Note: the PDK is modified. The flow below ran on IHP SG13G2 with a modified .lib file, in which the cells' delays, pin capacitances and power were randomly rescaled. The results are therefore not those of the original IHP SG13G2. The other PDK files (.lef, .gds, wire RC) are unchanged.

File: src/rtl/regfile_pkg.sv
// Shared definitions for the operand-fetch slice: parameter defaults and the
// fetch-stage FSM encoding.
package regfile_pkg;

    localparam int unsigned DATA_W_DEF   = 32;
    localparam int unsigned ADDR_W_DEF   = 5;
    localparam bit          ZERO_REG_DEF = 1'b1;

    typedef enum logic {
        ST_INIT,
        ST_RUN
    } fetch_state_t;

endpackage

File: src/rtl/regfile_operand_fetch_if.sv
// Decode, execute, writeback and register-file signals of the operand-fetch
// stage. slave is the stage itself; master is its surroundings.
interface regfile_operand_fetch_if
    import regfile_pkg::*;
#(
    parameter int unsigned DATA_W = DATA_W_DEF,
    parameter int unsigned ADDR_W = ADDR_W_DEF
);

    logic              in_valid;
    logic              in_ready;
    logic [ADDR_W-1:0] in_rs1;
    logic [ADDR_W-1:0] in_rs2;
    logic [ADDR_W-1:0] in_rd;
    logic              in_rd_en;

    logic              out_valid;
    logic              out_ready;
    logic [DATA_W-1:0] out_op_a;
    logic [DATA_W-1:0] out_op_b;
    logic [ADDR_W-1:0] out_rd;
    logic              out_rd_en;

    logic              wb_valid;
    logic [ADDR_W-1:0] wb_rd;
    logic [DATA_W-1:0] wb_data;

    logic              rf_we;
    logic [ADDR_W-1:0] rf_waddr;
    logic [DATA_W-1:0] rf_wdata;
    logic [ADDR_W-1:0] rf_raddr_a;
    logic [ADDR_W-1:0] rf_raddr_b;
    logic [DATA_W-1:0] rf_rdata_a;
    logic [DATA_W-1:0] rf_rdata_b;

    logic              init_done;

    modport slave (
        input  in_valid, in_rs1, in_rs2, in_rd, in_rd_en,
        output in_ready,
        output out_valid, out_op_a, out_op_b, out_rd, out_rd_en,
        input  out_ready,
        input  wb_valid, wb_rd, wb_data,
        output rf_we, rf_waddr, rf_wdata, rf_raddr_a, rf_raddr_b,
        input  rf_rdata_a, rf_rdata_b,
        output init_done
    );

    modport master (
        output in_valid, in_rs1, in_rs2, in_rd, in_rd_en,
        input  in_ready,
        input  out_valid, out_op_a, out_op_b, out_rd, out_rd_en,
        output out_ready,
        output wb_valid, wb_rd, wb_data,
        input  rf_we, rf_waddr, rf_wdata, rf_raddr_a, rf_raddr_b,
        output rf_rdata_a, rf_rdata_b,
        input  init_done
    );

endinterface

File: src/rtl/regfile_scoreboard.sv
// One busy bit per register: set when a writer issues, cleared on writeback.
// A set and a clear of the same index in one cycle leaves the bit set.
module regfile_scoreboard #(
    parameter int unsigned ADDR_W = 5
) (
    input  logic              clk,
    input  logic              sync_clr,
    input  logic              set_en,
    input  logic [ADDR_W-1:0] set_idx,
    input  logic              clr_en,
    input  logic [ADDR_W-1:0] clr_idx,
    input  logic [ADDR_W-1:0] src_a_idx,
    input  logic [ADDR_W-1:0] src_b_idx,
    input  logic [ADDR_W-1:0] dst_idx,
    output logic              src_a_busy,
    output logic              src_b_busy,
    output logic              dst_busy
);

    localparam int unsigned NREG = 2 ** ADDR_W;

    logic [NREG-1:0] busy_q;
    logic [NREG-1:0] busy_nxt;

    // Clear applied first so a coincident set overrides it.
    always_comb begin
        busy_nxt = busy_q;
        if (clr_en) busy_nxt[clr_idx] = 1'b0;
        if (set_en) busy_nxt[set_idx] = 1'b1;
    end

    always_ff @(posedge clk) begin
        if (sync_clr) busy_q <= '0;
        else          busy_q <= busy_nxt;
    end

    assign src_a_busy = busy_q[src_a_idx];
    assign src_b_busy = busy_q[src_b_idx];
    assign dst_busy   = busy_q[dst_idx];

endmodule

File: src/rtl/regfile_operand_fetch.sv
// Operand-fetch stage in front of the 2R1W register file: clears the file
// after reset, then issues instructions with scoreboard stalls and wb bypass.
module regfile_operand_fetch
    import regfile_pkg::*;
#(
    parameter int unsigned DATA_W   = DATA_W_DEF,
    parameter int unsigned ADDR_W   = ADDR_W_DEF,
    parameter bit          ZERO_REG = ZERO_REG_DEF
) (
    input  logic                    clk,
    input  logic                    rst,
    regfile_operand_fetch_if.slave  bus
);

    localparam logic [ADDR_W-1:0] LAST_ADDR = '1;

    fetch_state_t      state_q, state_nxt;
    logic [ADDR_W-1:0] sweep_q;

    logic              out_valid_q;
    logic [DATA_W-1:0] op_a_q, op_b_q;
    logic [ADDR_W-1:0] rd_q;
    logic              rd_en_q;

    logic rs1_zero, rs2_zero, rd_zero, wb_zero;
    logic wb_hit_a, wb_hit_b, wb_hit_d;
    logic busy_a, busy_b, busy_d;
    logic haz_a, haz_b, haz_waw;
    logic running, in_ready, accept;
    logic [DATA_W-1:0] op_a_sel, op_b_sel;

    assign running  = (state_q == ST_RUN);

    assign rs1_zero = ZERO_REG && (bus.in_rs1 == '0);
    assign rs2_zero = ZERO_REG && (bus.in_rs2 == '0);
    assign rd_zero  = ZERO_REG && (bus.in_rd  == '0);
    assign wb_zero  = ZERO_REG && (bus.wb_rd  == '0);

    assign wb_hit_a = bus.wb_valid && (bus.wb_rd == bus.in_rs1);
    assign wb_hit_b = bus.wb_valid && (bus.wb_rd == bus.in_rs2);
    assign wb_hit_d = bus.wb_valid && (bus.wb_rd == bus.in_rd);

    regfile_scoreboard #(
        .ADDR_W (ADDR_W)
    ) u_scoreboard (
        .clk        (clk),
        .sync_clr   (rst),
        .set_en     (accept && bus.in_rd_en && !rd_zero),
        .set_idx    (bus.in_rd),
        .clr_en     (running && bus.wb_valid),
        .clr_idx    (bus.wb_rd),
        .src_a_idx  (bus.in_rs1),
        .src_b_idx  (bus.in_rs2),
        .dst_idx    (bus.in_rd),
        .src_a_busy (busy_a),
        .src_b_busy (busy_b),
        .dst_busy   (busy_d)
    );

    // A writeback arriving this cycle resolves the hazard it was blocking.
    assign haz_a   = busy_a && !wb_hit_a && !rs1_zero;
    assign haz_b   = busy_b && !wb_hit_b && !rs2_zero;
    assign haz_waw = bus.in_rd_en && busy_d && !wb_hit_d;

    assign in_ready = !rst && running && !(haz_a || haz_b || haz_waw)
                      && (!out_valid_q || bus.out_ready);
    assign accept   = bus.in_valid && in_ready;

    always_comb begin
        state_nxt = state_q;
        if (state_q == ST_INIT && sweep_q == LAST_ADDR) state_nxt = ST_RUN;
    end

    always_ff @(posedge clk) begin
        if (rst) begin
            state_q <= ST_INIT;
            sweep_q <= '0;
        end else begin
            state_q <= state_nxt;
            if (state_q == ST_INIT) sweep_q <= sweep_q + 1'b1;
        end
    end

    always_comb begin
        op_a_sel = bus.rf_rdata_a;
        op_b_sel = bus.rf_rdata_b;
        if (rs1_zero)      op_a_sel = '0;
        else if (wb_hit_a) op_a_sel = bus.wb_data;
        if (rs2_zero)      op_b_sel = '0;
        else if (wb_hit_b) op_b_sel = bus.wb_data;
    end

    always_ff @(posedge clk) begin
        if (rst) begin
            out_valid_q <= 1'b0;
            op_a_q      <= '0;
            op_b_q      <= '0;
            rd_q        <= '0;
            rd_en_q     <= 1'b0;
        end else if (accept) begin
            out_valid_q <= 1'b1;
            op_a_q      <= op_a_sel;
            op_b_q      <= op_b_sel;
            rd_q        <= bus.in_rd;
            rd_en_q     <= bus.in_rd_en;
        end else if (bus.out_ready) begin
            out_valid_q <= 1'b0;
        end
    end

    // Register-file write port: clear sweep in INIT, writeback in RUN.
    always_comb begin
        bus.rf_we    = 1'b0;
        bus.rf_waddr = bus.wb_rd;
        bus.rf_wdata = bus.wb_data;
        if (!rst) begin
            if (state_q == ST_INIT) begin
                bus.rf_we    = 1'b1;
                bus.rf_waddr = sweep_q;
                bus.rf_wdata = '0;
            end else begin
                bus.rf_we    = bus.wb_valid && !wb_zero;
            end
        end
    end

    assign bus.rf_raddr_a = bus.in_rs1;
    assign bus.rf_raddr_b = bus.in_rs2;

    assign bus.in_ready   = in_ready;
    assign bus.out_valid  = out_valid_q;
    assign bus.out_op_a   = op_a_q;
    assign bus.out_op_b   = op_b_q;
    assign bus.out_rd     = rd_q;
    assign bus.out_rd_en  = rd_en_q;
    assign bus.init_done  = running;

endmodule
File: src/flat_wrapper.sv
// flat-port wrapper written by rule: the top's interface ports become plain ports
module regfile_operand_fetch_flat import regfile_pkg::*;
#(
    parameter int unsigned DATA_W   = DATA_W_DEF,
    parameter int unsigned ADDR_W   = ADDR_W_DEF,
    parameter bit          ZERO_REG = ZERO_REG_DEF
)
  (clk, rst, bus_in_valid, bus_in_rs1, bus_in_rs2, bus_in_rd, bus_in_rd_en, bus_in_ready, bus_out_valid, bus_out_op_a, bus_out_op_b, bus_out_rd, bus_out_rd_en, bus_out_ready, bus_wb_valid, bus_wb_rd, bus_wb_data, bus_rf_we, bus_rf_waddr, bus_rf_wdata, bus_rf_raddr_a, bus_rf_raddr_b, bus_rf_rdata_a, bus_rf_rdata_b, bus_init_done);
  regfile_operand_fetch_if #(.DATA_W(DATA_W), .ADDR_W(ADDR_W)) bus_i ();
  input  logic clk;
  input  logic rst;
  input wire logic [$bits(bus_i.in_valid)-1:0] bus_in_valid;
  input wire logic [$bits(bus_i.in_rs1)-1:0] bus_in_rs1;
  input wire logic [$bits(bus_i.in_rs2)-1:0] bus_in_rs2;
  input wire logic [$bits(bus_i.in_rd)-1:0] bus_in_rd;
  input wire logic [$bits(bus_i.in_rd_en)-1:0] bus_in_rd_en;
  output wire logic [$bits(bus_i.in_ready)-1:0] bus_in_ready;
  output wire logic [$bits(bus_i.out_valid)-1:0] bus_out_valid;
  output wire logic [$bits(bus_i.out_op_a)-1:0] bus_out_op_a;
  output wire logic [$bits(bus_i.out_op_b)-1:0] bus_out_op_b;
  output wire logic [$bits(bus_i.out_rd)-1:0] bus_out_rd;
  output wire logic [$bits(bus_i.out_rd_en)-1:0] bus_out_rd_en;
  input wire logic [$bits(bus_i.out_ready)-1:0] bus_out_ready;
  input wire logic [$bits(bus_i.wb_valid)-1:0] bus_wb_valid;
  input wire logic [$bits(bus_i.wb_rd)-1:0] bus_wb_rd;
  input wire logic [$bits(bus_i.wb_data)-1:0] bus_wb_data;
  output wire logic [$bits(bus_i.rf_we)-1:0] bus_rf_we;
  output wire logic [$bits(bus_i.rf_waddr)-1:0] bus_rf_waddr;
  output wire logic [$bits(bus_i.rf_wdata)-1:0] bus_rf_wdata;
  output wire logic [$bits(bus_i.rf_raddr_a)-1:0] bus_rf_raddr_a;
  output wire logic [$bits(bus_i.rf_raddr_b)-1:0] bus_rf_raddr_b;
  input wire logic [$bits(bus_i.rf_rdata_a)-1:0] bus_rf_rdata_a;
  input wire logic [$bits(bus_i.rf_rdata_b)-1:0] bus_rf_rdata_b;
  output wire logic [$bits(bus_i.init_done)-1:0] bus_init_done;
  assign bus_i.in_valid = bus_in_valid;
  assign bus_i.in_rs1 = bus_in_rs1;
  assign bus_i.in_rs2 = bus_in_rs2;
  assign bus_i.in_rd = bus_in_rd;
  assign bus_i.in_rd_en = bus_in_rd_en;
  assign bus_in_ready = bus_i.in_ready;
  assign bus_out_valid = bus_i.out_valid;
  assign bus_out_op_a = bus_i.out_op_a;
  assign bus_out_op_b = bus_i.out_op_b;
  assign bus_out_rd = bus_i.out_rd;
  assign bus_out_rd_en = bus_i.out_rd_en;
  assign bus_i.out_ready = bus_out_ready;
  assign bus_i.wb_valid = bus_wb_valid;
  assign bus_i.wb_rd = bus_wb_rd;
  assign bus_i.wb_data = bus_wb_data;
  assign bus_rf_we = bus_i.rf_we;
  assign bus_rf_waddr = bus_i.rf_waddr;
  assign bus_rf_wdata = bus_i.rf_wdata;
  assign bus_rf_raddr_a = bus_i.rf_raddr_a;
  assign bus_rf_raddr_b = bus_i.rf_raddr_b;
  assign bus_i.rf_rdata_a = bus_rf_rdata_a;
  assign bus_i.rf_rdata_b = bus_rf_rdata_b;
  assign bus_init_done = bus_i.init_done;
  regfile_operand_fetch #(.DATA_W(DATA_W), .ADDR_W(ADDR_W), .ZERO_REG(ZERO_REG)) u_core (.clk(clk), .rst(rst), .bus(bus_i));
endmodule
File: config.mk
export PLATFORM = ihp-sg13g2
export DESIGN_NAME = regfile_operand_fetch_flat
export DESIGN_NICKNAME = d
export VERILOG_FILES = /design/src/rtl/regfile_pkg.sv /design/src/rtl/regfile_operand_fetch_if.sv /design/src/rtl/regfile_scoreboard.sv /design/src/rtl/regfile_operand_fetch.sv /design/src/flat_wrapper.sv
export SDC_FILE = /design/constraint.sdc
export NUM_CORES = 1
export LEC_CHECK = 0
export BUFFER_PORTS_ARGS = -buffer_cell sg13g2_buf_4
export CAP_MARGIN = 5
export CORE_ASPECT_RATIO = 1.5
export CORE_MARGIN = 20
export CORE_UTILIZATION = 40
export DETAILED_ROUTE_END_ITERATION = 7
export GPL_ROUTABILITY_DRIVEN = 1
export GPL_TIMING_DRIVEN = 0
export LIB_FILES = /design/modified/sg13g2_stdcell_typ_1p20V_25C.lib
export PLACE_DENSITY = 0.66
export SYNTH_ARGS = -nofsm -noshare
export SYNTH_HDL_FRONTEND = slang
export SYNTH_SLANG_ARGS = --single-unit
File: constraint.sdc
create_clock -name clk -period 1.8 [get_ports clk]
set_clock_uncertainty 0.05 [all_clocks]
set_input_delay 0.09 -clock clk [delete_from_list [all_inputs] [get_ports clk]]
set_output_delay 0.09 -clock clk [all_outputs]
set_load 0.1 [all_outputs]
File: ihp-sg13g2_excerpts/config.mk
# Excerpt of ihp-sg13g2/config.mk
# The design's config.mk overrides what is set with ?=.
export DONT_USE_CELLS += \
sg13g2_lgcp_1 \
sg13g2_sighold \
sg13g2_slgcp_1 \
sg13g2_dfrbp_2
export CORE_MARGIN ?= 17.5
export PLACE_DENSITY ?= 0.65
export MIN_ROUTING_LAYER    ?= Metal2
export MAX_ROUTING_LAYER    ?= Metal5
File: ihp-sg13g2_excerpts/tech.lef
# Excerpt of ihp-sg13g2/lef/sg13g2_tech.lef
LAYER Metal1
  TYPE ROUTING ;
  DIRECTION HORIZONTAL ;
  PITCH 0.42 ;
  WIDTH 0.16 ;
END Metal1
LAYER Metal2
  TYPE ROUTING ;
  DIRECTION VERTICAL ;
  PITCH 0.48 ;
  WIDTH 0.20 ;
END Metal2
LAYER Metal3
  TYPE ROUTING ;
  DIRECTION HORIZONTAL ;
  PITCH 0.42 ;
  WIDTH 0.20 ;
END Metal3
LAYER Metal4
  TYPE ROUTING ;
  DIRECTION VERTICAL ;
  PITCH 0.48 ;
  WIDTH 0.20 ;
END Metal4
LAYER Metal5
  TYPE ROUTING ;
  DIRECTION HORIZONTAL ;
  PITCH 0.42 ;
  WIDTH 0.20 ;
END Metal5
# Excerpt of ihp-sg13g2/lef/sg13g2_stdcell.lef
SITE CoreSite
  CLASS CORE ;
  SIZE 0.48 BY 3.78 ;
END CoreSite
File: ihp-sg13g2_excerpts/setRC.tcl
# Excerpt of ihp-sg13g2/setRC.tcl
# Resistance in kohm and capacitance in pF, per um of wire. Final timing uses extracted values instead.
set_layer_rc -layer Metal2 -resistance 2.53519E-03 -capacitance 1.69121E-04
set_layer_rc -layer Metal3 -resistance 1.54329E-03 -capacitance 1.82832E-04
set_layer_rc -layer Metal4 -resistance 6.31424E-04 -capacitance 1.66454E-04
set_layer_rc -layer Metal5 -resistance 6.84051E-04 -capacitance 8.57431E-05
set_wire_rc -signal -resistance 2.07259E-03 -capacitance 1.73072E-04
set_wire_rc -clock -resistance 2.48603E-03 -capacitance 1.44812E-04
File: ihp-sg13g2_excerpts/modified/cells.lib
/* Modified .lib (not the original IHP SG13G2 values) */
/* An excerpt, not the whole library; the values are the modified ones that the flow read. Cells:
   for some kinds of gate, the type with the most instances after synthesis (run 1). It also covers
   part of the worst setup path after synthesis (run 1). Delay tables are given for some arcs of
   that path, cut to the rows and columns near its slews and loads. The other tables are samples,
   cut to their first index points. Other cells, attributes and tables are omitted. */
/* /design/modified/sg13g2_stdcell_typ_1p20V_25C.lib (modified) */
library (sg13g2_stdcell_typ_1p20V_25C) {
  delay_model : table_lookup;
  capacitive_load_unit (1,pf);
  leakage_power_unit : "1pW";
  time_unit : "1ns";
  voltage_unit : "1V";
  nom_voltage : 1.2;
  power_lut_template (POWER_7x7ds1) {
    variable_1 : input_transition_time;
    variable_2 : total_output_net_capacitance;
  }
  lu_table_template (TIMING_DELAY_7x7ds1) {
    variable_1 : input_net_transition;
    variable_2 : total_output_net_capacitance;
  }
  power_lut_template (passive_POWER_7x1ds1) {
    variable_1 : input_transition_time;
  }
  cell (sg13g2_a21oi_1) {
    area : 9.072;
    cell_leakage_power : 138.517;
    pin (Y) {
      direction : "output";
      function : "!((A1*A2)+B1)";
      timing () {
        related_pin : "A1";
        timing_sense : negative_unate;
        timing_type : combinational;
        cell_rise (TIMING_DELAY_7x7ds1) {
          index_1 ("0.0186, 0.0966");
          index_2 ("0.001, 0.0234");
          values ( \
            "0.0379973, 0.144749", \
            "0.0588447, 0.171041" \
          );
        }
      }
    }
    pin (A1) {
      direction : "input";
      capacitance : 0.00349615;
    }
    pin (A2) {
      direction : "input";
      capacitance : 0.00353741;
    }
    pin (B1) {
      direction : "input";
      capacitance : 0.00333882;
    }
  }
  cell (sg13g2_and2_1) {
    area : 9.072;
    cell_leakage_power : 148.619;
    pin (X) {
      direction : "output";
      function : "(A*B)";
      timing () {
        related_pin : "A";
        timing_sense : positive_unate;
        timing_type : combinational;
        cell_rise (TIMING_DELAY_7x7ds1) {
          index_1 ("0.0186, 0.0966, 0.174");
          index_2 ("0.001, 0.0234");
          values ( \
            "0.0656345, 0.133731", \
            "0.0975023, 0.166563", \
            "0.118415, 0.188293" \
          );
        }
      }
    }
    pin (A) {
      direction : "input";
      capacitance : 0.00239001;
    }
    pin (B) {
      direction : "input";
      capacitance : 0.00238395;
    }
  }
  cell (sg13g2_buf_1) {
    area : 7.2576;
    cell_leakage_power : 98.1821;
    pin (X) {
      direction : "output";
      function : "A";
      timing () {
        related_pin : "A";
        timing_sense : positive_unate;
        timing_type : combinational;
        cell_rise (TIMING_DELAY_7x7ds1) {
          index_1 ("0.3294, 0.6408, 1.263");
          index_2 ("0.0234, 0.039");
          values ( \
            "0.160136, 0.194487", \
            "0.196716, 0.230772", \
            "0.248986, 0.28298" \
          );
        }
        cell_fall (TIMING_DELAY_7x7ds1) {
          index_1 ("0.0186, 0.0966");
          index_2 ("0.0234, 0.039");
          values ( \
            "0.0852339, 0.112791", \
            "0.112287, 0.139897" \
          );
        }
      }
    }
    pin (A) {
      direction : "input";
      capacitance : 0.00239919;
    }
  }
  cell (sg13g2_dfrbpq_1) {
    area : 48.9888;
    cell_leakage_power : 367.572;
    pin (Q) {
      direction : "output";
      function : "IQ";
      timing () {
        related_pin : "CLK";
        timing_sense : non_unate;
        timing_type : rising_edge;
        cell_rise (TIMING_DELAY_7x7ds1) {
          index_1 ("0.0186, 0.0966");
          index_2 ("0.0648, 0.108, 0.18");
          values ( \
            "0.457969, 0.620546, 0.891427", \
            "0.509519, 0.672203, 0.943257" \
          );
        }
      }
    }
    pin (CLK) {
      direction : "input";
      capacitance : 0.00268659;
      internal_power () {
        rise_power (passive_POWER_7x1ds1) {
          index_1 ("0.0186, 0.0966");
          values ( \
            "0.0127038, 0.0122596" \
          );
        }
      }
    }
    pin (D) {
      direction : "input";
      capacitance : 0.00137703;
    }
    pin (RESET_B) {
      direction : "input";
      capacitance : 0.00493406;
    }
    ff (IQ,IQN) {
      clear : "RESET_B'";
      clocked_on : "CLK";
      next_state : "D";
    }
  }
  cell (sg13g2_inv_1) {
    area : 5.4432;
    cell_leakage_power : 50.4026;
    pin (Y) {
      direction : "output";
      function : "!(A)";
      timing () {
        related_pin : "A";
        timing_sense : negative_unate;
        timing_type : combinational;
        cell_rise (TIMING_DELAY_7x7ds1) {
          index_1 ("0.0186, 0.0966, 0.174");
          index_2 ("0.001, 0.0234");
          values ( \
            "0.0220042, 0.0908397", \
            "0.0426217, 0.136296", \
            "0.0529215, 0.172302" \
          );
        }
      }
    }
    pin (A) {
      direction : "input";
      capacitance : 0.00306817;
    }
  }
  cell (sg13g2_mux2_1) {
    area : 18.144;
    cell_leakage_power : 266.046;
    pin (X) {
      direction : "output";
      function : "(!S*A0)+(S*A1)";
      timing () {
        related_pin : "A0";
        timing_sense : positive_unate;
        timing_type : combinational;
        cell_rise (TIMING_DELAY_7x7ds1) {
          index_1 ("0.0186, 0.0966, 0.174");
          index_2 ("0.001, 0.0234");
          values ( \
            "0.0762072, 0.144328", \
            "0.110464, 0.178905", \
            "0.133775, 0.203078" \
          );
        }
      }
      internal_power () {
        related_pin : "S";
        rise_power (POWER_7x7ds1) {
          index_1 ("0.0186, 0.0966");
          index_2 ("0.001, 0.0234");
          values ( \
            "0.00998445, 0.0104031", \
            "0.00988397, 0.0102814" \
          );
        }
      }
    }
    pin (A0) {
      direction : "input";
      capacitance : 0.00236347;
    }
    pin (A1) {
      direction : "input";
      capacitance : 0.00245192;
    }
    pin (S) {
      direction : "input";
      capacitance : 0.00429276;
    }
  }
  cell (sg13g2_nand2_1) {
    area : 7.2576;
    cell_leakage_power : 99.9321;
    pin (Y) {
      direction : "output";
      function : "!(A*B)";
      timing () {
        related_pin : "A";
        timing_sense : negative_unate;
        timing_type : combinational;
        cell_rise (TIMING_DELAY_7x7ds1) {
          index_1 ("0.0186, 0.0966");
          index_2 ("0.001, 0.0234");
          values ( \
            "0.0229452, 0.0877289", \
            "0.0441427, 0.130808" \
          );
        }
      }
    }
    pin (A) {
      direction : "input";
      capacitance : 0.00236646;
    }
    pin (B) {
      direction : "input";
      capacitance : 0.00244206;
    }
  }
  cell (sg13g2_nor2_1) {
    area : 7.2576;
    pin (Y) {
      direction : "output";
      function : "!(A+B)";
      timing () {
        related_pin : "A";
        timing_sense : negative_unate;
        timing_type : combinational;
        cell_fall (TIMING_DELAY_7x7ds1) {
          index_1 ("0.0186, 0.0966, 0.174");
          index_2 ("0.001, 0.0234");
          values ( \
            "0.0193632, 0.0590278", \
            "0.0396063, 0.0949002", \
            "0.0512149, 0.122157" \
          );
        }
      }
    }
    pin (A) {
      direction : "input";
      capacitance : 0.00380085;
    }
    pin (B) {
      direction : "input";
      capacitance : 0.00364882;
    }
  }
  cell (sg13g2_nor2b_1) {
    area : 9.072;
    cell_leakage_power : 110.719;
    pin (Y) {
      direction : "output";
      function : "!(A+!B_N)";
      internal_power () {
        related_pin : "B_N";
        rise_power (POWER_7x7ds1) {
          index_1 ("0.0186, 0.0966, 0.174");
          index_2 ("0.001, 0.0234, 0.039");
          values ( \
            "0.00323072, 0.00335457, 0.00334572", \
            "0.00315695, 0.00331547, 0.00338484", \
            "0.00313226, 0.00327786, 0.00328291" \
          );
        }
      }
    }
    pin (A) {
      direction : "input";
      capacitance : 0.00365435;
    }
    pin (B_N) {
      direction : "input";
      capacitance : 0.00283241;
    }
  }
  cell (sg13g2_o21ai_1) {
    area : 9.072;
    cell_leakage_power : 125.374;
    pin (Y) {
      direction : "output";
      function : "!((A1+A2)*B1)";
      timing () {
        related_pin : "A2";
        timing_sense : negative_unate;
        timing_type : combinational;
        cell_rise (TIMING_DELAY_7x7ds1) {
          index_1 ("0.0186, 0.0966");
          index_2 ("0.0648, 0.108");
          values ( \
            "0.566252, 0.900897", \
            "0.607043, 0.942458" \
          );
        }
      }
    }
    pin (A1) {
      direction : "input";
      capacitance : 0.00401214;
    }
    pin (A2) {
      direction : "input";
      capacitance : 0.00397531;
    }
    pin (B1) {
      direction : "input";
      capacitance : 0.00381946;
    }
  }
  cell (sg13g2_or2_1) {
    area : 9.072;
    cell_leakage_power : 82.7244;
    pin (X) {
      direction : "output";
      function : "(A+B)";
      timing () {
        related_pin : "A";
        timing_sense : positive_unate;
        timing_type : combinational;
        cell_rise (TIMING_DELAY_7x7ds1) {
          index_1 ("0.0186, 0.0966, 0.174");
          index_2 ("0.001, 0.0234");
          values ( \
            "0.0512937, 0.11133", \
            "0.0851127, 0.145625", \
            "0.106922, 0.168226" \
          );
        }
      }
    }
    pin (A) {
      direction : "input";
      capacitance : 0.00303656;
    }
    pin (B) {
      direction : "input";
      capacitance : 0.00282546;
    }
  }
  cell (sg13g2_tiehi) {
    area : 7.2576;
    cell_leakage_power : 48.7755;
    pin (L_HI) {
      direction : "output";
      function : "1";
    }
  }
  cell (sg13g2_xor2_1) {
    area : 14.5152;
    cell_leakage_power : 136.765;
    pin (X) {
      direction : "output";
      function : "(A^B)";
      timing () {
        related_pin : "A";
        timing_sense : non_unate;
        timing_type : combinational;
        cell_rise (TIMING_DELAY_7x7ds1) {
          index_1 ("0.0186, 0.0966");
          index_2 ("0.001, 0.0234, 0.039");
          values ( \
            "0.0663606, 0.215454, 0.317567", \
            "0.0986937, 0.252857, 0.355303" \
          );
        }
      }
    }
    pin (A) {
      direction : "input";
      capacitance : 0.00689432;
    }
    pin (B) {
      direction : "input";
      capacitance : 0.00616273;
    }
  }
}
# results with the modified .lib
Use of the excerpt's cells after synthesis (run 1) --
Instances and area:
- mux2_1 | count 159, total area 2884.9 um^2
- nor2b_1 | count 116, total area 1052.4 um^2
- dfrbpq_1 | count 109, total area 5339.8 um^2
- and2_1 | count 74, total area 671.3 um^2
- nand2_1 | count 63, total area 457.2 um^2
- o21ai_1 | count 40, total area 362.9 um^2
- buf_1 | count 39, total area 283.0 um^2
- nor2_1 | count 18, total area 130.6 um^2
- xor2_1 | count 13, total area 188.7 um^2
- inv_1 | count 13, total area 70.8 um^2
- a21oi_1 | count 10, total area 90.7 um^2
- or2_1 | count 3, total area 27.2 um^2
- tiehi | count 1, total area 7.3 um^2
- other types (19) | count 160, total area 2498.2 um^2
- all cells | count 818, total area 14065.0 um^2

Slew, load and delay along the worst setup path after synthesis (run 1) --
No wires, ideal clock.
Start of the path: path kind register -> output, clock arrival at the launching flip-flop 0.0000 ns
Arc by arc:
- dfrbpq_1 | pins CLK -> Q, edges rise -> rise, slew at the input 0.0000 ns, load capacitance 0.1024 pF, arc delay 0.5873 ns
- buf_1 | pins A -> X, edges rise -> rise, slew at the input 0.5711 ns, load capacitance 0.0249 pF, arc delay 0.1919 ns
- nor2_1 | pins A -> Y, edges rise -> fall, slew at the input 0.0909 ns, load capacitance 0.0094 pF, arc delay 0.0584 ns
- buf_1 | pins A -> X, edges fall -> fall, slew at the input 0.0410 ns, load capacitance 0.0340 pF, arc delay 0.1117 ns
- o21ai_1 | pins A2 -> Y, edges fall -> rise, slew at the input 0.0881 ns, load capacitance 0.1000 pF, arc delay 0.8758 ns
At the end point: arrival 1.8251 ns, required time 1.6600 ns, slack -0.1651 ns

# results with the modified .lib
==> impl_metrics.env, run 1 <==
export IMPL_outcome="finished, violations left"
export IMPL_violations="fanout limit"
export IMPL_dr_pass1_iters=5
export IMPL_ys_seq_area_share_pct=37.96
export IMPL_drive_above_1_share_pct=25.81
export IMPL_irDropWorstVdd_mv=9.087
export IMPL_pre_cts_ws_ns=-0.6105
export IMPL_post_dp_cell_area_mm2=0.01856
export IMPL_drv_fanout=1
export IMPL_antenna_cells=0
export IMPL_grt_start_max_net_pins=17
export IMPL_ys_types=32
export IMPL_initial_core_util_pct=40.63
export IMPL_timing_rr_start="u_core.u_scoreboard.busy_q[23]"
export IMPL_cts_made_buffers=17
export IMPL_hold_start="bus_wb_rd[2]"
export IMPL_holdPathStages=3
export IMPL_antenna_found_initial=0
export IMPL_crit_path_end_kind="register"
export IMPL_worst_slew_pin_slew_ns=0.7973
export IMPL_final_antenna_net_count=0
export IMPL_drc_errors=0
export IMPL_die_x_um=193.1
export IMPL_ys_seq_elements=109
export IMPL_grt_overflow_total=0
export IMPL_r2r_end="u_core.bus.out_op_b[16]"
export IMPL_nWellTaps=0
export IMPL_hpwlAfterDp_mm=34.56
export IMPL_io_pins=243
export IMPL_timing_final_ws_setup_ns=0.07907
export IMPL_grt_usage_pct=10.41
export IMPL_wl_per_cell_um=33.34
export IMPL_drt_initial_drc_count=322
export IMPL_drv_slew=0
export IMPL_hold_violations=0
export IMPL_layout_min_cycle_time_ns=1.721
export IMPL_area_growth_pct=38.36
export IMPL_crit_path_start="u_core.u_scoreboard.busy_q[23]"
export IMPL_cp_required_ns=1.82
export IMPL_vias=7020
export IMPL_max_freq_mhz=581.1
export IMPL_crit_type="register to register"
export IMPL_whs_endpoint="u_core.u_scoreboard.busy_q[0]"
export IMPL_gp_congestion=0.4959
export IMPL_setup_viol=0
export IMPL_rrSetupSlack_ns=0.08
export IMPL_ys_flop_type="dfrbpq_1"
export IMPL_yosysMostFrequentCell="mux2_1"
export IMPL_htree_levels=4
export IMPL_yosys_warnings=1
export IMPL_first_global_vias=7197
export IMPL_synthCells=818
export IMPL_synth_common_cells="mux2_1 (159), nor2b_1 (116), dfrbpq_1 (109), and2_1 (74), nand2_1 (63)"
export IMPL_syn_area_mm2=0.01407
export IMPL_grt_pass1_wl_mm=58.53
export IMPL_setup_tns_ns=0
export IMPL_synth_largest_area_cell="dfrbpq_1"
export IMPL_nNetsFinal=1353
export IMPL_syn_area_per_cell_um2=17.19
export IMPL_p_leak_nw=935.6
export IMPL_cts_sinks=109
export IMPL_synth_top_area_share_pct=37.96
export IMPL_relSlewSlack_pct=68.20
export IMPL_hp_class="primary input to register"
export IMPL_via_per_inst=5.698
export IMPL_stdcell_area_mm2=0.01946
export IMPL_root_buffer="buf_8"
export IMPL_cp_max_fo=8
export IMPL_cts_tree="built"
export IMPL_routed_wl_mm=41.07
export IMPL_period_share_pct=95.61
export IMPL_synth_area_top_cells="dfrbpq_1 (38%), mux2_1 (21%), nor2b_1 (7.5%)"
export IMPL_core_mm2=0.03462
export IMPL_critPathArrivalTime_ns=1.74
export IMPL_port_buffers=229
export IMPL_rows=60
export IMPL_clock_latency_ns=0.23
export IMPL_dieArea_mm2=0.05207
export IMPL_die_h_um=269.7
export IMPL_p_per_area_mw_per_mm2=317.2
export IMPL_clk_pin_slew_ns=0.02
export IMPL_reg2reg_depth=11
export IMPL_cap_violations=0
export IMPL_startpoint_type="register"
export IMPL_cts_max_path_buffers=2
metal layers:
metal	global-route usage, %	up-vias	routed length, µm
Metal1	-	3582	-
Metal2	27.48	3266	22570
Metal3	15.12	170	17100
Metal4	0.3038	2	1387
Metal5	0	-	16
critical path, stage by stage, from the launching register on:
cell	delay (ns)
dfrbpq_1	0.28
mux2_1	0.12
and3_1	0.14
nor4_2	0.03
nand4_1	0.05
nand4_1	0.22
nand4_1	0.10
buf_4	0.10
buf_16	0.06
buf_16	0.05
buf_1	0.17
mux2_1	0.20
report_power, final:
group / switching [mW] / internal, mW
Sequential: 0.00291 / 3.79
Clock: 0.762 / 0.841
Combinational: 0.491 / 0.289
Total: 1.26 / 4.92
worst max-delay path by stage:
stage	to	slack, ns	depth (start not counted)
3_3_place_gp	u_core.bus.out_op_a[18]	0.19	13
6_report	u_core.bus.out_op_b[16]	0.08	11
3_5_place_dp	u_core.bus.out_rd[2]	-0.61	16
5_1_grt	u_core.bus.out_op_b[10]	-0.01	11
2_1_floorplan	bus_rf_waddr[1]	0.03	4
4_1_cts	u_core.u_scoreboard.busy_q[29]	0.0008	12
cells by family after synthesis:
family | after synthesis | share of synthesized area [%]
compound gates | 55 | 3.611
other cells | 1 | 0.05160
xor+xnor | 19 | 1.961
flops | 109 | 37.96
simple gates | 370 | 24.24
buf+inv | 93 | 8.411
mux | 171 | 23.76
stage by stage:
step | util (%) | total power [mW] | hold WS (ns) | std cells
floorplan | - | 4.322 | 0.1919 | 926
global placement | 52.50 | 4.564 | 0.2584 | 1155
detailed placement | 53.61 | 4.589 | 0.2613 | 1208
CTS | 55.94 | 6.194 | 0.008052 | 1228
global route | 56.22 | 6.329 | 0.01476 | 1232
finish | 56.22 | 6.173 | 0.02467 | 1232
cell type report:
cell class	count	area [µm²]
multi-input cells	615	7535
flip-flops and latches	109	5363
inverters	13	70.76
fillers	1909	15160
repair buffers	286	3812
plain buffers	80	1112
clock buffers	20	776.6
tie cells	109	791.1
flip-flops by register name (all words and copies together), names as in the netlist:
register                    flops
u_core.u_scoreboard.busy_q     32
u_core.sweep_q                  5
u_core.bus.out_rd               5
u_core.bus.init_done            1
u_core.bus.out_valid            1
u_core.bus.out_rd_en            1
u_core.bus.out_op_b            32
u_core.bus.out_op_a            32
cells in the final DEF, fill, tap and decap left out, types with 8 or more instances in the layout:
master and count:
nor3_1 12, buf_1 84, buf_8 14, a21oi_1 10, buf_2 18, dfrbpq_2 13
nand4_1 8, nand3_1 14, inv_1 13, nor2b_1 116, dfrbpq_1 96, buf_16 22
o21ai_1 40, buf_4 248, nand2_1 63, and2_1 74, nor2_1 18, nand2b_1 15
tiehi 109, nand3b_1 29, xor2_1 13, mux2_1 159, mux4_1 12
repair_timing:
action	in CTS	in global routing
hold buffers	0	0
gates resized for setup	10	23
pin swaps	1	6
endpoints found under the setup margin	71	96
setup buffers	0	4
(Power assumes the default switching activity.)
==> inputs of run 2 (changes only) <==
- CORE_ASPECT_RATIO: 1.5 -> unset
# results with the modified .lib
==> run 2 against run 1 <==
Net effect: the flow still finishes with violations (fanout limit); combinational power increased by 1%; non-clock buffer count increased by 2; first-iteration DRC count increased by 4.3%; clock power increased by 5%; largest power group unchanged; cell area increased by 0.79%; routed wire length increased by 3.7%; critical path depth increased by 1; worst setup slack improved by 0.026 ns; global-route usage increased by 0.36 points; clock-buffer cell count increased by 12; via count increased by 1.5%.
==> impl_metrics.env, run 2 (synthesis gave the netlist of run 1 again) <==
export IMPL_hpwlAfterDp_mm=35.32
export IMPL_cts_max_path_buffers=2
export IMPL_gp_congestion=0.5775
export IMPL_clock_latency_ns=0.24
export IMPL_setup_viol=0
export IMPL_drive_above_1_share_pct=26.65
export IMPL_startpoint_type="register"
export IMPL_layoutNonFillerInstCount=1246
export IMPL_dr_wl_metal3_mm=20.90
export IMPL_worst_slew_pin_slew_ns=0.8330
export IMPL_endpoint="u_core.bus.out_rd[0]"
export IMPL_critPathArrivalTime_ns=1.72
export IMPL_htree_levels=4
export IMPL_die_h_um=227.5
export IMPL_hold_violations=0
export IMPL_first_global_vias=7568
export IMPL_die_x_um=227.5
export IMPL_via_per_inst=5.719
export IMPL_irDropWorstVdd_mv=21.46
export IMPL_root_buffer="buf_8"
export IMPL_outcome="finished, violations left"
export IMPL_rows=48
export IMPL_crit_path_frequent_cell="buf_16"
export IMPL_p_per_area_mw_per_mm2=318.8
export IMPL_cpPeakStageDelay_ns=0.27
export IMPL_routed_wl_mm=42.60
export IMPL_grt_usage_pct=10.77
export IMPL_rsz0062_at_grt="false"
export IMPL_dp_cells=1208
export IMPL_r2r_end="u_core.bus.out_rd[0]"
export IMPL_crit_path_end_kind="register"
export IMPL_path_cells="mux4_1 -> mux2_1 -> nand2_1 -> nand3_1 -> nand3_1 -> nand4_1 -> buf_4 -> buf_16 -> buf_16 -> buf_16 -> buf_2 -> mux2_1"
export IMPL_cp_required_ns=1.83
export IMPL_drv_fanout=1
export IMPL_clk_pin_slew_ns=0.02
export IMPL_timing_rr_start="u_core.u_scoreboard.busy_q[25]"
export IMPL_area_growth_pct=39.46
export IMPL_initial_core_util_pct=41.41
export IMPL_grt_overflow_total=0
export IMPL_crit_path_start="u_core.u_scoreboard.busy_q[25]"
export IMPL_violations="fanout limit"
export IMPL_rrSetupSlack_ns=0.11
export IMPL_metal2_length_mm=20.29
export IMPL_crit_type="register to register"
export IMPL_cp_max_fo=8
export IMPL_dr_pass1_iters=4
export IMPL_core_mm2=0.03397
export IMPL_n_fill_cell=1877
export IMPL_final_common_cell="buf_4"
export IMPL_cp_num_buf_inv=5
export IMPL_dieArea_mm2=0.05177
export IMPL_cts_tree="built"
export IMPL_p_leak_nw=893.3
export IMPL_vias=7126
export IMPL_crit_slowest_cell="dfrbpq_2"
export IMPL_wl_per_cell_um=34.19
export IMPL_grt_pass1_wl_mm=60.53
export IMPL_port_buffers=229
export IMPL_drt_initial_drc_count=336
export IMPL_cap_violations=0
export IMPL_antenna_found_initial=0
export IMPL_metal4_length_mm=1.325
export IMPL_layout_common_cells="buf_4 (245), mux2_1 (159), nor2b_1 (116), tiehi (109), buf_1 (97)"
export IMPL_antenna_cells=0
export IMPL_period_share_pct=94.15
export IMPL_reg2reg_depth=12
export IMPL_fin_util_pct=57.75
export IMPL_nNetsFinal=1355
export IMPL_grt_start_max_net_pins=17
export IMPL_cts_sinks=109
export IMPL_path_depth=12
export IMPL_max_freq_mhz=590.1
export IMPL_nWellTaps=0
export IMPL_final_antenna_net_count=0
export IMPL_drv_slew=0
export IMPL_cts_made_buffers=17
export IMPL_layout_min_cycle_time_ns=1.695
export IMPL_relSlewSlack_pct=66.78
export IMPL_io_pins=243
export IMPL_path_delay_family="multiplexers"
export IMPL_hp_class="primary input to register"
export IMPL_drc_errors=0
-- run 2: cell types whose count changed in the layout (fill, tap and decap cells not counted), sizes merged --
cell,before,now
dlygate4sd3,0,2
buf,386,398
-- run 2: power breakdown --
group	switching [mW]	internal, mW	total (mW)
Clock	0.786	0.888	1.68
Combinational	0.497	0.291	0.788
Sequential	0.00352	3.79	3.79
-- run 2: final cells by class --
type                            count  area [µm²]  area share (%)
Multi-Input combinational cell    615        7541           38.44
Clock buffer                       32       863.7           4.403
Inverter                           13       70.76          0.3607
Timing Repair Buffer              288        3848           19.62
Buffer                             80        1112           5.670
Sequential cell                   109        5389           27.47
Tie cell                          109       791.1           4.033
-- run 2: worst min path at each step --
| stage | end | slack [ns] | depth (start not counted) | from |
|---|---|---|---|---|
| finish | u_core.bus.out_valid | 0.03 | 3 | bus_out_ready |
| global route | u_core.bus.out_valid | 0.05 | 3 | bus_out_ready |
| CTS | u_core.bus.out_valid | 0.02 | 3 | bus_out_ready |
| detailed placement | u_core.bus.out_rd[3] | 0.24 | 2 | bus_in_rd[3] |
| global placement | u_core.bus.out_rd[3] | 0.25 | 2 | bus_in_rd[3] |
| floorplan | u_core.bus.out_valid | 0.19 | 2 | bus_out_ready |
-- run 2: worst register-to-register path, stage delays in order (launching register included) --
cell	delay (ns)
dfrbpq_2	0.27
mux4_1	0.20
mux2_1	0.12
nand2_1	0.04
nand3_1	0.11
nand3_1	0.08
nand4_1	0.12
buf_4	0.09
buf_16	0.06
buf_16	0.07
buf_16	0.06
buf_2	0.11
mux2_1	0.15
-- run 2: through the flow --
| step | total power [mW] | worst slack (ns) | hold slack (ns) | setup TNS [ns] | cell area [µm²] |
|---|---|---|---|---|---|
| after detailed placement | 4.593 | -0.5867 | 0.2426 | -30.78 | 18560 |
| after global placement | 4.567 | 0.1566 | 0.2548 | 0 | 18170 |
| after global routing | 6.423 | 0.007586 | 0.04565 | 0 | 19620 |
| after floorplan | 4.322 | 0.03383 | 0.1919 | 0 | 14850 |
| final | 6.254 | 0.1054 | 0.03363 | 0 | 19620 |
| after CTS | 6.276 | 0.006767 | 0.02005 | 0 | 19490 |
-- run 2: layer usage --
metal / vias to the layer above / global-route usage [%] / part of all wire, %
Metal1: 3599 / - / -
Metal2: 3346 / 24.91 / 48
Metal3: 177 / 18.66 / 49
Metal4: 4 / 0.06819 / 3.1
Metal5: - / 0.08068 / 0.21
-- run 2: what timing repair did --
item / CTS / global route
endpoints found under the hold margin: 2 / 0
resized for setup: 13 / 32
hold buffers: 2 / 0
pin swaps: 3 / 10
setup endpoints to repair: 62 / 80
setup buffers: 0 / 4
==> inputs of run 3 (changes only) <==
- MAX_ROUTING_LAYER: unset -> Metal4
- SLEW_MARGIN: unset -> 25
# results with the modified .lib
==> run 3 against run 2 <==
Net effect: the run still ends with fanout limit unresolved; sequential cell count is the same; worst setup slack lost 0.0024 ns; non-clock buffer count grew 1; global-route usage grew 4.2 points; clock power is essentially flat; cell area is essentially flat; final cell count is essentially flat; core utilization is essentially flat; clock-buffer cell count is the same; power is essentially flat; register-to-register slack is essentially flat; fmax shrank 0.14%; critical endpoint is now u_core.u_scoreboard.busy_q[14].
==> impl_metrics.env, run 3 (synthesis gave the netlist of run 1 again) <==
export IMPL_layoutNonFillerInstCount=1247
export IMPL_grt_overflow_total=0
export IMPL_grt_start_max_net_pins=17
export IMPL_setup_viol=0
export IMPL_relSlewSlack_pct=65.21
export IMPL_drv_slew=0
export IMPL_n_fill_cell=1878
export IMPL_drive_above_1_share_pct=26.62
export IMPL_die_x_um=227.5
export IMPL_p_leak_nw=892.4
export IMPL_critPathArrivalTime_ns=1.68
export IMPL_clk_pin_slew_ns=0.02
export IMPL_antenna_cells=0
export IMPL_dieArea_mm2=0.05177
export IMPL_cts_made_buffers=17
export IMPL_final_common_cell="buf_4"
export IMPL_worst_slew_pin_slew_ns=0.8722
export IMPL_max_freq_mhz=589.3
export IMPL_startpoint_type="register"
export IMPL_drv_fanout=1
export IMPL_rsz0062_at_grt="false"
export IMPL_regArea_mm2=0.005389
export IMPL_crit_path_end_kind="register"
export IMPL_clock_latency_ns=0.24
export IMPL_dr_wl_metal3_mm=20.82
export IMPL_metal4_length_mm=1.049
export IMPL_drc_errors=0
export IMPL_cap_violations=0
export IMPL_p_per_area_mw_per_mm2=318.7
export IMPL_crit_type="register to register"
export IMPL_metal2_length_mm=20.73
export IMPL_drt_initial_drc_count=344
export IMPL_rows=48
export IMPL_setup_tns_ns=0
export IMPL_antenna_found_initial=0
export IMPL_layout_common_cells="buf_4 (244), mux2_1 (159), nor2b_1 (116), tiehi (109), buf_1 (98)"
export IMPL_via_per_inst=5.676
export IMPL_layout_min_cycle_time_ns=1.697
export IMPL_io_pins=243
export IMPL_initial_core_util_pct=41.41
export IMPL_cts_max_path_buffers=2
export IMPL_gp_congestion=0.7221
export IMPL_irDropWorstVdd_mv=21.53
export IMPL_first_global_vias=7631
export IMPL_cp_required_ns=1.78
export IMPL_cts_sinks=109
export IMPL_cts_tree="built"
export IMPL_hold_violations=0
export IMPL_violations="fanout limit"
export IMPL_fin_util_pct=57.80
export IMPL_nNetsFinal=1356
export IMPL_root_buffer="buf_8"
export IMPL_nWellTaps=0
export IMPL_grt_usage_pct=14.94
export IMPL_routed_wl_mm=42.60
export IMPL_grt_pass1_wl_mm=60.63
export IMPL_core_mm2=0.03397
export IMPL_area_growth_pct=39.58
export IMPL_die_h_um=227.5
export IMPL_wl_per_cell_um=34.16
export IMPL_htree_levels=4
export IMPL_multi_input_area_mm2=0.007541
export IMPL_final_antenna_net_count=0
export IMPL_hp_class="primary input to register"
export IMPL_period_share_pct=94.28
export IMPL_hpwlAfterDp_mm=35.32
export IMPL_dp_cells=1208
export IMPL_dr_pass1_iters=4
export IMPL_outcome="finished, violations left"
export IMPL_port_buffers=229
export IMPL_vias=7078
export IMPL_cp_max_fo=8
[run 3: cell count changes in the layout (fill, tap and decap cells not counted), sizes merged]
cell / previous run / this run
buf: 398 / 399
[run 3: final timing paths]
check	startpoint	endpoint	slack (ns)	cells after the start
min reg2reg	u_core.sweep_q[0]	u_core.sweep_q[0]	0.33	2
min	bus_out_ready	u_core.bus.out_valid	0.03	3
max	u_core.u_scoreboard.busy_q[31]	u_core.u_scoreboard.busy_q[14]	0.10	12
max reg2reg	u_core.u_scoreboard.busy_q[31]	u_core.u_scoreboard.busy_q[14]	0.10	12
[run 3: timing repair]
action,4_1_cts,5_1_grt
endpoints found under the setup margin,62,79
hold buffers,2,0
resized for setup,13,33
setup buffers,0,5
pin swaps,3,10
hold endpoints to repair,2,0
[run 3: final cells by class]
class / count / share of cell area [%]
Buffer: 80 / 5.665
Tie cell: 109 / 4.030
Timing Repair Buffer: 289 / 19.69
Sequential cell: 109 / 27.45
Multi-Input combinational cell: 615 / 38.41
Inverter: 13 / 0.3604
Clock buffer: 32 / 4.399
[run 3: layer usage]
layer	GRT usage (%)	share of wire, %
Metal3	18.70	49
Metal4	0.3409	2.5
Metal2	24.70	49
Metal5	-	0
[run 3: metrics by stage]
stage / setup WS (ns) / hold slack [ns] / power, mW / area [µm²]
CTS: 0.006767 / 0.02005 / 6.276 / 19490
finish: 0.1030 / 0.03309 / 6.256 / 19630
global placement: 0.1566 / 0.2548 / 4.567 / 18170
floorplan: 0.03383 / 0.1919 / 4.322 / 14850
global route: 0.01385 / 0.04904 / 6.424 / 19630
detailed placement: -0.5867 / 0.2426 / 4.593 / 18560
[run 3: worst max-delay path: stages, from the launching register on]
cell	delay, ns
dfrbpq_2	0.26
mux2_1	0.12
and2_1	0.08
nor4_2	0.12
nand4_1	0.13
nand4_1	0.11
nand4_1	0.12
buf_4	0.09
buf_16	0.06
buf_16	0.07
buf_8	0.06
buf_4	0.08
o21ai_1	0.14
[run 3: report_power, final]
| part | switching [mW] | internal [mW] |
|---|---|---|
| clock | 0.788 | 0.888 |
| sequential | 0.00348 | 3.79 |
| combinational | 0.497 | 0.291 |
| total | 1.29 | 4.97 |
